[src/rtl/aegis_fw_pkg.sv]
// Shared types and default constants for the checker arbiter slice.
package aegis_fw_pkg;
  localparam int CHK_DATA_W       = 32;
  localparam int DEF_STRIKE_LIMIT = 3;
  localparam int DEF_QUAR_CYCLES  = 64;

  typedef enum logic {
    ST_ACTIVE     = 1'b0,
    ST_QUARANTINE = 1'b1
  } port_state_e;
endpackage

[src/rtl/rr_arbiter.sv]
// Combinational round-robin pick: first unmasked requester at or after ptr_i.
// Zero latency; a masked or idle port is skipped, and no grant is raised when nothing is eligible.
module rr_arbiter
  import aegis_fw_pkg::*;
#(
  parameter int N  = 4,
  parameter int PW = $clog2(N)
) (
  input  logic [N-1:0]  req_i,
  input  logic [N-1:0]  mask_i,
  input  logic [PW-1:0] ptr_i,
  output logic [N-1:0]  gnt_o,
  output logic [PW-1:0] gnt_idx_o,
  output logic          gnt_vld_o
);

  logic [PW:0] cand;

  always_comb begin
    gnt_o     = '0;
    gnt_idx_o = '0;
    gnt_vld_o = 1'b0;
    cand      = '0;
    for (int k = 0; k < N; k++) begin
      cand = {1'b0, ptr_i} + (PW+1)'(k);
      if (cand >= (PW+1)'(N)) cand = cand - (PW+1)'(N);
      if (!gnt_vld_o && req_i[cand[PW-1:0]] && !mask_i[cand[PW-1:0]]) begin
        gnt_vld_o              = 1'b1;
        gnt_idx_o              = cand[PW-1:0];
        gnt_o[cand[PW-1:0]]    = 1'b1;
      end
    end
  end

endmodule

[src/rtl/checker_arbiter.sv]
// Shares one pattern checker across NUM_PORTS streams (1-cycle issue latency) and quarantines ports
// that collect STRIKE_LIMIT violations; AEGIS_STICKY_QUARANTINE_EN makes quarantine clear-only.
module checker_arbiter
  import aegis_fw_pkg::*;
#(
  parameter int NUM_PORTS    = 4,
  parameter int CHK_LATENCY  = 2,
  parameter int STRIKE_LIMIT = DEF_STRIKE_LIMIT,
  parameter int QUAR_CYCLES  = DEF_QUAR_CYCLES,
  localparam int PW = $clog2(NUM_PORTS)
) (
  input  logic                            clk,
  input  logic                            rst_n,
  input  logic [NUM_PORTS-1:0]            req_valid,
  input  logic [CHK_DATA_W*NUM_PORTS-1:0] req_data,
  output logic [NUM_PORTS-1:0]            req_ready,
  output logic                            chk_valid,
  output logic [CHK_DATA_W-1:0]           chk_data,
  output logic [PW-1:0]                   chk_port,
  input  logic                            chk_violation,
`ifdef AEGIS_STICKY_QUARANTINE_EN
  input  logic [NUM_PORTS-1:0]            clr_quarantine,
`endif
  output logic [NUM_PORTS-1:0]            quarantine,
  output logic                            alert,
  output logic [PW-1:0]                   alert_port
);

  localparam int SW = $clog2(STRIKE_LIMIT+1);
  localparam logic [SW-1:0] STRIKE_LAST = SW'(STRIKE_LIMIT-1);
`ifndef AEGIS_STICKY_QUARANTINE_EN
  localparam int TW = $clog2(QUAR_CYCLES+1);
`endif

  logic [PW-1:0]         ptr_q, ptr_d;
  logic [PW-1:0]         gnt_idx;
  logic                  gnt_vld;
  logic [CHK_DATA_W-1:0] win_data;
  port_state_e           state_q   [NUM_PORTS];
  logic [SW-1:0]         strikes_q [NUM_PORTS];
`ifndef AEGIS_STICKY_QUARANTINE_EN
  logic [TW-1:0]         timer_q   [NUM_PORTS];
`endif
  logic                  tag_vld_q  [CHK_LATENCY];
  logic [PW-1:0]         tag_port_q [CHK_LATENCY];
  logic                  viol_hit;
  logic [PW-1:0]         viol_port;

  always_comb begin
    for (int k = 0; k < NUM_PORTS; k++) quarantine[k] = (state_q[k] == ST_QUARANTINE);
  end

  rr_arbiter #(.N(NUM_PORTS), .PW(PW)) u_rr (
    .req_i     (req_valid),
    .mask_i    (quarantine),
    .ptr_i     (ptr_q),
    .gnt_o     (req_ready),
    .gnt_idx_o (gnt_idx),
    .gnt_vld_o (gnt_vld)
  );

  always_comb begin
    win_data = '0;
    for (int k = 0; k < NUM_PORTS; k++) begin
      if (req_ready[k]) win_data = req_data[CHK_DATA_W*k +: CHK_DATA_W];
    end
    ptr_d = ptr_q;
    if (gnt_vld) ptr_d = (gnt_idx == PW'(NUM_PORTS-1)) ? '0 : gnt_idx + PW'(1);
  end

  // Tag line mirrors the checker pipeline so each verdict lines up with the word that caused it.
  always_ff @(posedge clk or negedge rst_n) begin
    if (!rst_n) begin
      ptr_q     <= '0;
      chk_valid <= 1'b0;
      chk_data  <= '0;
      chk_port  <= '0;
      for (int s = 0; s < CHK_LATENCY; s++) begin
        tag_vld_q[s]  <= 1'b0;
        tag_port_q[s] <= '0;
      end
    end else begin
      ptr_q     <= ptr_d;
      chk_valid <= gnt_vld;
      if (gnt_vld) begin
        chk_data <= win_data;
        chk_port <= gnt_idx;
      end
      tag_vld_q[0]  <= chk_valid;
      tag_port_q[0] <= chk_port;
      for (int s = 1; s < CHK_LATENCY; s++) begin
        tag_vld_q[s]  <= tag_vld_q[s-1];
        tag_port_q[s] <= tag_port_q[s-1];
      end
    end
  end

  assign viol_hit  = chk_violation & tag_vld_q[CHK_LATENCY-1];
  assign viol_port = tag_port_q[CHK_LATENCY-1];

  // Verdicts for a quarantined port fall through untouched, so stale words never re-alert.
  always_ff @(posedge clk or negedge rst_n) begin
    if (!rst_n) begin
      alert      <= 1'b0;
      alert_port <= '0;
      for (int i = 0; i < NUM_PORTS; i++) begin
        state_q[i]   <= ST_ACTIVE;
        strikes_q[i] <= '0;
`ifndef AEGIS_STICKY_QUARANTINE_EN
        timer_q[i]   <= '0;
`endif
      end
    end else begin
      alert <= 1'b0;
      for (int i = 0; i < NUM_PORTS; i++) begin
        case (state_q[i])
          ST_ACTIVE: begin
            if (viol_hit && viol_port == PW'(i)) begin
              if (strikes_q[i] == STRIKE_LAST) begin
                strikes_q[i] <= '0;
                state_q[i]   <= ST_QUARANTINE;
`ifndef AEGIS_STICKY_QUARANTINE_EN
                timer_q[i]   <= TW'(QUAR_CYCLES);
`endif
                alert        <= 1'b1;
                alert_port   <= PW'(i);
              end else begin
                strikes_q[i] <= strikes_q[i] + SW'(1);
              end
            end
          end
          ST_QUARANTINE: begin
`ifdef AEGIS_STICKY_QUARANTINE_EN
            if (clr_quarantine[i]) state_q[i] <= ST_ACTIVE;
`else
            if (timer_q[i] == TW'(1)) begin
              state_q[i] <= ST_ACTIVE;
              timer_q[i] <= '0;
            end else begin
              timer_q[i] <= timer_q[i] - TW'(1);
            end
`endif
          end
        endcase
      end
    end
  end

endmodule

[config.mk]
export PLATFORM = asap7
export DESIGN_NAME = checker_arbiter
export DESIGN_NICKNAME = d
export VERILOG_FILES = /design/src/rtl/aegis_fw_pkg.sv /design/src/rtl/rr_arbiter.sv /design/src/rtl/checker_arbiter.sv
export SDC_FILE = /design/constraint.sdc
export NUM_CORES = 1
export LEC_CHECK = 0
export BUFFER_PORTS_ARGS = -buffer_cell BUFx4_ASAP7_75t_R
export CAP_MARGIN = 10
export CORE_MARGIN = 1
export CORE_UTILIZATION = 32
export CORNER = BC
export CTS_CLUSTER_DIAMETER = 40
export CTS_CLUSTER_SIZE = 10
export DETAILED_ROUTE_END_ITERATION = 7
export GPL_TIMING_DRIVEN = 0
export REMOVE_ABC_BUFFERS = 1
export SLEW_MARGIN = 20
export SYNTH_ARGS = -nofsm -noshare
export SYNTH_HDL_FRONTEND = slang
export SYNTH_SLANG_ARGS = --single-unit
[constraint.sdc]
# times in ps, capacitances in fF
create_clock -name clk -period 442 [get_ports clk]
set_input_delay 22.1 -clock clk [delete_from_list [all_inputs] [get_ports clk]]
set_output_delay 22.1 -clock clk [all_outputs]
set_load 5 [all_outputs]
==> results.cfg, run 1 <==
[floorplan]
die_x_um = 16.3
core-area_um2 = 199
rows = 52
die_area_um2 = 264
io_pins = 181
die_h_um = 16.3
start_util_pct = 32.6

[cells_and_area]
final_common_cell = BUFx4
areaGrowthSynthToFinish_pct = 41.4
finalNetCount = 841
antenna_cells = 0
seq_area_um2 = 32.6
final_cell_mix = BUFx4 (189), DFFASRHQNx1 (86), TIEHIx1 (86), INVx1 (74), BUFx2 (35)
multi_input_area_um2 = 26.9
fillCellCount = 984
drive_gt1_share_pct = 42.6

[sta]
drv_slew = 0
maxSlewHeadroom_pct = 37.5
rsz0062_at_grt = no
fin_worst_skew_ps = 5.18
setup_viol = 0
post-route-period-util_pct = 70.8
final.setup.tns_ps = 0
period_needed_ps = 313
fmaxAchievable_mhz = 3200
hold_violations = 0
worstMarginPinSlew_ps = 200

[clock_network]
cts_setup_buffers = 0
clk_latency_ps = 51
cts_buffers = 9
htreeDepth = 3
cts.repair.resized = 0
clock_path_buffers = 2
clk_pin_slew_ps = 25
cts_tree = built
clockRootBuffer = BUFx4
cts_sinks = 86

[worst_setup_path]
cp_max_fo = 33
path_common_cell = OA211x2
cp.required_ps = 420
crit_arrival_ps = 291
crit_chain = NAND2x2 > OR3x1 > OA211x2 > OA211x2 > BUFx4
startpoint_type = register
cpMaxStageDelayCell = DFFASRHQNx1
end_kind = primary output
path_class = register to primary output
critPathMaxStageDelay_ps = 74
r2r_setup_slack_ps = 180

[global_routing]
grt_usage_pct = 7.63
grt_pass1_wl_mm = 2.60
grt_pass1_vias = 5323
grt_start_max_net_pins = 87
gr-total-overflow = 0

[power]
p_leak_nw = 45.1
powerDensity_mw_per_mm2 = 14500
finalPower_mw = 1.33
peakVddDrop_mv = 2.90

[detailed_routing]
drt_first_pass_iters = 4
wl_per_cell_um = 2.03
dr_total_vias = 5479
ant_nets = 0
viasPerCell = 6.72
dr.first_iter.drc_count = 169
drc_errors = 0
detail_route.wirelength_mm = 1.65

[placed_design]
place_congestion = 0.563
portBuffers = 180
dp_hpwl_mm = 1.27

[synth]
synth.yosys.warnings = 1
syn_inst = 419
syn_area_um2 = 65.0
synth-seq-area-share_pct = 50.1
synth-seq-cells = 86
syn_area_per_cell_um2 = 0.155
ys_types = 31

[worst_hold_path]
hp-class = primary input to register

[status]
status = complete, no violations

[run]
cap_violations = 0
## logic make-up after synthesis
logic type      after synthesis  share of synthesized area (%)
compound gates              124                           25.0
xor+xnor                      2                          0.493
flops                        86                           50.1
other cells                   1                         0.0672
buf+inv                      98                           8.45
simple gates                108                           15.8
## per-stage QoR
stage | hold slack (ps) | setup slack, ps | instance area (um^2) | instances | utilization (%)
2_1_floorplan | 5.20 | 219 | 66.5 | 480 | -
3_3_place_gp | 32.0 | 183 | 87.9 | 764 | 44.1
3_5_place_dp | 32.0 | 182 | 87.9 | 764 | 44.1
4_1_cts | 1.53 | 126 | 91.7 | 812 | 46.0
5_1_grt | 0.203 | 115 | 92.0 | 815 | 46.1
6_report | 2.23 | 129 | 92.0 | 815 | 46.1
## area by class of cell
class / instances / area share [%]
clock buffers: 9 / 0.999
clock inverters: 7 / 0.634
inverters: 74 / 3.52
multi-input cells: 234 / 29.3
flip-flops and latches: 86 / 35.5
well taps: 104 / 3.30
tie cells: 86 / 4.09
repair buffers: 215 / 22.8
## synthesized netlist by cell type (all sizes together)
master	count	area share (%)
OA21	10	1.6
OA211	5	0.90
AO21	33	4.5
AND4	9	1.4
AO222	32	8.6
AND5	9	1.6
NAND3	1	0.25
NAND2	11	1.7
AO32	1	0.18
INV	74	5.0
AOI22	4	0.90
OR3	13	1.7
NOR2	16	2.2
OR4	5	0.78
AND2	20	2.9
XOR2	1	0.25
NOR3	1	0.25
AOI21	6	1.1
OAI21	1	0.18
TIEHI	1	0.067
BUF	24	3.5
XNOR2	1	0.25
AND3	23	3.1
DFFASRHQN	86	50
AO221	32	7.2
## routing by layer
layer	global-route usage [%]	vias to the layer above	routed length, um
M7	0	-	0
M6	0	0	0
M5	2.46	0	56
M4	5.06	68	235
M3	13.7	386	740
M2	16.6	2988	621
M1	-	2037	-
## registers in the layout (all words and copies together), names as in the netlist, 4 cells and up
register and cells:
chk_data 32, strikes_q 8, quarantine 4, timer_q 28
## critical path: cells and delay by family, from the launching register on
kind / cells / cell delay, ps
buf+inv: 1 / 39
compound gates: 2 / 81
simple gates: 2 / 37
flops: 1 / 74
## power by group
part | switching, mW | total (mW) | internal, mW
clock | 0.112 | 0.170 | 0.0586
sequential | 0.0729 | 0.483 | 0.410
combinational | 0.340 | 0.679 | 0.339
total | 0.525 | 1.33 | 0.807
## what timing repair did
item                                    4_1_cts  5_1_grt
hold endpoints to repair                     32        4
endpoints found under the setup margin        0        0
hold buffers                                 32        3
## final timing paths
check                              start            to  cells past startpoint
setup reg to reg           quarantine[0]   chk_data[1]                      3
hold reg to reg            tag_port_q[3]  viol_port[1]                      1
min in group asynchronous          rst_n   timer_q[14]                      2
setup / recovery           quarantine[0]  req_ready[3]                      5
hold / removal             req_data[110]  chk_data[14]                      3
max in group asynchronous          rst_n  chk_data[12]                      2
Note: power is estimated with default switching activity, not from simulation.
==> run 2: changes to the inputs <==
==> constraint.sdc (replaced) <==
# times in ps, capacitances in fF
create_clock -name clk -period 318 [get_ports clk]
set_input_delay 15.9 -clock clk [delete_from_list [all_inputs] [get_ports clk]]
set_output_delay 15.9 -clock clk [all_outputs]
set_load 5 [all_outputs]
==> results.cfg, run 2 (same netlist as run 1, synthesis figures left out) <==
[detailed_routing]
dr_wl_m3_um = 761
ant_nets = 0
wl_m4_um = 241
drc_errors = 0
dr.first_iter.drc_count = 176
wl_m2_um = 617
drt_first_pass_iters = 4
viasPerCell = 6.47
wl_per_cell_um = 1.91
detail_route.wirelength_mm = 1.68
dr_total_vias = 5678

[floorplan]
die_h_um = 16.3
start_util_pct = 32.6
die_area_um2 = 264
io_pins = 181
die_x_um = 16.3
rows = 52
core-area_um2 = 199

[clock_network]
cts_sinks = 86
cts_buffers = 9
clk_latency_ps = 51
cts_tree = built
clk_pin_slew_ps = 21
clock_path_buffers = 2
htreeDepth = 3
clockRootBuffer = BUFx4

[power]
switchingPower_uw = 751
p_int_mw = 1.19
p_leak_nw = 47.9
clockPowerShare_pct = 12.2
peakVddDrop_mv = 4.15
p_comb_share_pct = 53.2
powerDensity_mw_per_mm2 = 20100
p_sw_share_pct = 38.7
sequentialPowerShare_pct = 34.6

[placed_design]
dp_hpwl_mm = 1.27
place_congestion = 0.563
portBuffers = 180
post_dp_cell_area_um2 = 87.9

[worst_setup_path]
startpoint_type = register
cp.required_ps = 302
rr_worst_depth = 4
crit_arrival_ps = 286
path_class = register to primary output
end_kind = primary output
cp_max_fo = 33

[cells_and_area]
antenna_cells = 0
final_area_um2 = 96.6
final_common_cell = BUFx4
drive_gt1_share_pct = 47.2
multi_input_area_um2 = 26.9
largest_reg_flops = 32
fillCellCount = 998
finalNetCount = 903
final_cell_mix = BUFx4 (189), BUFx2 (95), DFFASRHQNx1 (86), TIEHIx1 (86), INVx1 (74)
areaGrowthSynthToFinish_pct = 48.5
top_regs = chk_data x32, timer_q x28, strikes_q x8
top_register = chk_data
seq_area_um2 = 32.6

[global_routing]
grt_start_max_net_pins = 87
grt_pass1_wl_mm = 2.67
grt_usage_pct = 7.82
grt_pass1_vias = 5638
gr-total-overflow = 0

[sta]
setup_viol = 0
post-route-period-util_pct = 95.1
maxSlewHeadroom_pct = 36.7
worstMarginPinSlew_ps = 203
period_needed_ps = 302
final.setup.tns_ps = 0
fmaxAchievable_mhz = 3310
fin_worst_skew_ps = 5.30
hold_violations = 0
drv_slew = 0
rsz0062_at_grt = no

[run]
cap_violations = 0

[worst_hold_path]
hp-class = primary input to asynchronous set/reset pin

[status]
status = complete, no violations
-- run 2: cell types whose count changed in the layout (fill, tap and decap cells not counted) --
cell,previous run,this run
BUFx2,35,95
BUFx6f,0,1
BUFx3,0,1
-- run 2: timing repair --
action,4_1_cts,5_1_grt
setup buffers,0,2
endpoints found under the setup margin,0,1
hold buffers,95,0
resized for setup,0,0
hold endpoints to repair,54,0
-- run 2: area by class of cell --
type	instances	share of cell area [%]
sequential	86	33.8
multi-input combinational	234	27.9
tie	86	3.90
clock buffer	9	0.951
inverter	74	3.35
tap	104	3.14
timing repair buffer	277	26.4
clock inverter	7	0.604
-- run 2: worst paths after layout --
kind | from | end | slack [ps]
max | quarantine[3] | req_ready[3] | 16
min | rst_n | timer_q[14] | 4
max reg2reg | quarantine[1] | chk_data[29] | 53
min reg2reg | tag_port_q[3] | viol_port[1] | 30
max in group asynchronous | rst_n | chk_data[18] | 270
min in group clk | req_data[25] | chk_data[25] | 5
-- run 2: critical path: stages, from the launching register on --
cell         delay (ps)
DFFASRHQNx1          65
AND2x4               24
OR3x1                20
OA211x2              31
OA211x2              52
BUFx4                39
-- run 2: power by group through the flow --
stage,sequential [mW],combinational [mW],clock (mW)
floorplan,0.668,0.636,0
global placement,0.681,0.929,0
detailed placement,0.683,0.935,0
CTS,0.672,1.03,0.243
global route,0.681,1.08,0.253
finish,0.672,1.03,0.236
-- run 2: stage by stage --
step / util, % / total power [mW] / cells / setup WS (ps) / hold WS, ps
finish: 48.4 / 1.94 / 877 / 15.6 / 4.47
global route: 48.4 / 2.01 / 877 / 5.95 / 1.30
CTS: 48.3 / 1.95 / 875 / 8.23 / 2.18
detailed placement: 44.1 / 1.62 / 764 / 64.7 / 32.0
global placement: 44.1 / 1.61 / 764 / 65.1 / 32.0
floorplan: - / 1.30 / 480 / 94.6 / -1.00
-- run 2: per-layer routing --
metal  global-route usage (%)  share of wire (%)  vias up
M2                       16.6                 37     3072
M5                       2.44                3.3        0
M7                          0                  0        -
M4                       5.06                 14       65
M1                          -                  -     2161
M6                          0                  0        0
M3                       14.6                 45      380
==> run 3: changes to the inputs <==
--- a/config.mk
+++ b/config.mk
@@ -11,11 +11,13 @@
 export CORE_UTILIZATION = 32
 export CORNER = BC
 export CTS_CLUSTER_DIAMETER = 40
-export CTS_CLUSTER_SIZE = 10
+export CTS_CLUSTER_SIZE = 16
 export DETAILED_ROUTE_END_ITERATION = 7
 export GPL_TIMING_DRIVEN = 0
+export PLACE_DENSITY = 0.67
 export REMOVE_ABC_BUFFERS = 1
 export SLEW_MARGIN = 20
 export SYNTH_ARGS = -nofsm -noshare
 export SYNTH_HDL_FRONTEND = slang
 export SYNTH_SLANG_ARGS = --single-unit
+export TNS_END_PERCENT = 30
==> results.cfg, run 3 (same netlist as run 1, synthesis figures left out) <==
[floorplan]
die_area_um2 = 264
die_x_um = 16.3
io_pins = 181
die_h_um = 16.3
rows = 52
core-area_um2 = 199
start_util_pct = 32.6

[clock_network]
clk_latency_ps = 48
cts_tree = built
clockRootBuffer = BUFx4
cts.repair.resized = 0
htreeDepth = 3
clock_path_buffers = 2
cts_buffers = 9
clk_pin_slew_ps = 21
cts_sinks = 86

[sta]
period_needed_ps = 304
timing.final.ws_setup_ps = 13.8
hold_violations = 1
setup_viol = 0
final.setup.tns_ps = 0
fmaxAchievable_mhz = 3290
worstMarginPinSlew_ps = 210
drv_slew = 0
fin_worst_skew_ps = 3.30
timing.hold.ws_ps = -1.81
rsz0062_at_grt = no
post-route-period-util_pct = 95.7
maxSlewHeadroom_pct = 34.3

[detailed_routing]
wl_m2_um = 570
drt_first_pass_iters = 4
dr_wl_m3_um = 782
viasPerCell = 6.55
wl_per_cell_um = 1.90
drc_errors = 0
ant_nets = 0
wl_m4_um = 279
dr.first_iter.drc_count = 163
dr_total_vias = 5750
detail_route.wirelength_mm = 1.67

[worst_setup_path]
crit_arrival_ps = 288
cp_max_fo = 33
end_kind = primary output
path_class = register to primary output
startpoint_type = register
cp.required_ps = 302

[cells_and_area]
drive_gt1_share_pct = 47.3
areaGrowthSynthToFinish_pct = 49.2
finalNonFillerCells = 878
final_common_cell = BUFx4
top_regs = chk_data x32, timer_q x28, strikes_q x8
top_register = chk_data
antenna_cells = 0
final_cell_mix = BUFx4 (189), BUFx2 (95), DFFASRHQNx1 (86), TIEHIx1 (86), INVx1 (74)
largest_reg_flops = 32
finalNetCount = 904

[power]
powerDensity_mw_per_mm2 = 20200
sequentialPowerShare_pct = 34.3
clockPowerShare_pct = 14.0
p_sw_share_pct = 37.4
p_leak_nw = 48.5
p_comb_share_pct = 51.8
finalPower_mw = 1.96
switchingPower_uw = 734
p_int_mw = 1.23
peakVddDrop_mv = 4.23

[worst_hold_path]
hp-class = primary input to asynchronous set/reset pin

[placed_design]
place_congestion = 0.556
portBuffers = 180
dp_hpwl_mm = 1.26
post-place-ws_ps = 62.4
dpl.cell_count = 764

[global_routing]
gr-total-overflow = 0
grt_pass1_vias = 5508
grt_pass1_wl_mm = 2.61
grt_usage_pct = 7.61
grt_start_max_net_pins = 78

[status]
violations = negative hold slack
status = finished with violations

[run]
cap_violations = 0
-- run 3: cell count changes in the layout (fill, tap and decap cells not counted), sizes merged --
cell  previous run  this run
INV             81        78
BUF            286       290
-- run 3: worst paths after layout --
path,startpoint,to,slack (ps),cells past startpoint
min in group clk,req_data[3],chk_data[3],3,3
worst max-delay path,quarantine[3],req_ready[3],14,5
worst min register to register,tag_port_q[3],viol_port[1],30,1
max in group asynchronous,rst_n,chk_data[16],256,3
worst min-delay path,rst_n,timer_q[16],-2,3
worst max register to register,quarantine[1],chk_data[4],60,4
-- run 3: timing repair --
item,CTS,global route
hold endpoints to repair,57,9
hold buffers,88,7
endpoints found under the setup margin,0,1
setup buffers,0,3
-- run 3: cell type report --
cell class,instances,area [um^2]
clock inverters,4,0.321
repair buffers,278,25.6
tie cells,86,3.76
well taps,104,3.03
inverters,74,3.24
clock buffers,12,1.56
multi-input cells,234,26.9
flip-flops and latches,86,32.6
fillers,971,102
-- run 3: power by group through the flow --
| stage | sequential [mW] | combinational [mW] | clock (mW) |
|---|---|---|---|
| after floorplan | 0.668 | 0.636 | 0 |
| after global placement | 0.679 | 0.924 | 0 |
| after detailed placement | 0.682 | 0.933 | 0 |
| after CTS | 0.672 | 1.01 | 0.281 |
| after global routing | 0.681 | 1.05 | 0.291 |
| final | 0.672 | 1.01 | 0.274 |
-- run 3: critical path, stage by stage, from the launching register on --
cell	delay, ps
DFFASRHQNx1	64
AND2x4	24
OR3x1	20
OA211x2	31
OA211x2	54
BUFx4	39
-- run 3: metrics by stage --
step           cell area [um^2]  utilization, %
2_1_floorplan              66.5               -
3_3_place_gp               87.9            44.1
3_5_place_dp               87.9            44.1
4_1_cts                    96.2            48.2
5_1_grt                    97.0            48.7
6_report                   97.0            48.7
-- run 3: per-layer routing --
metal / up-vias / GRT usage [%] / part of all wire, %
M1: 2163 / - / -
M2: 3121 / 15.3 / 34
M3: 409 / 14.6 / 47
M4: 57 / 6.00 / 17
M5: 0 / 1.53 / 2.3
M6: 0 / 0 / 0
M7: - / 0 / 0
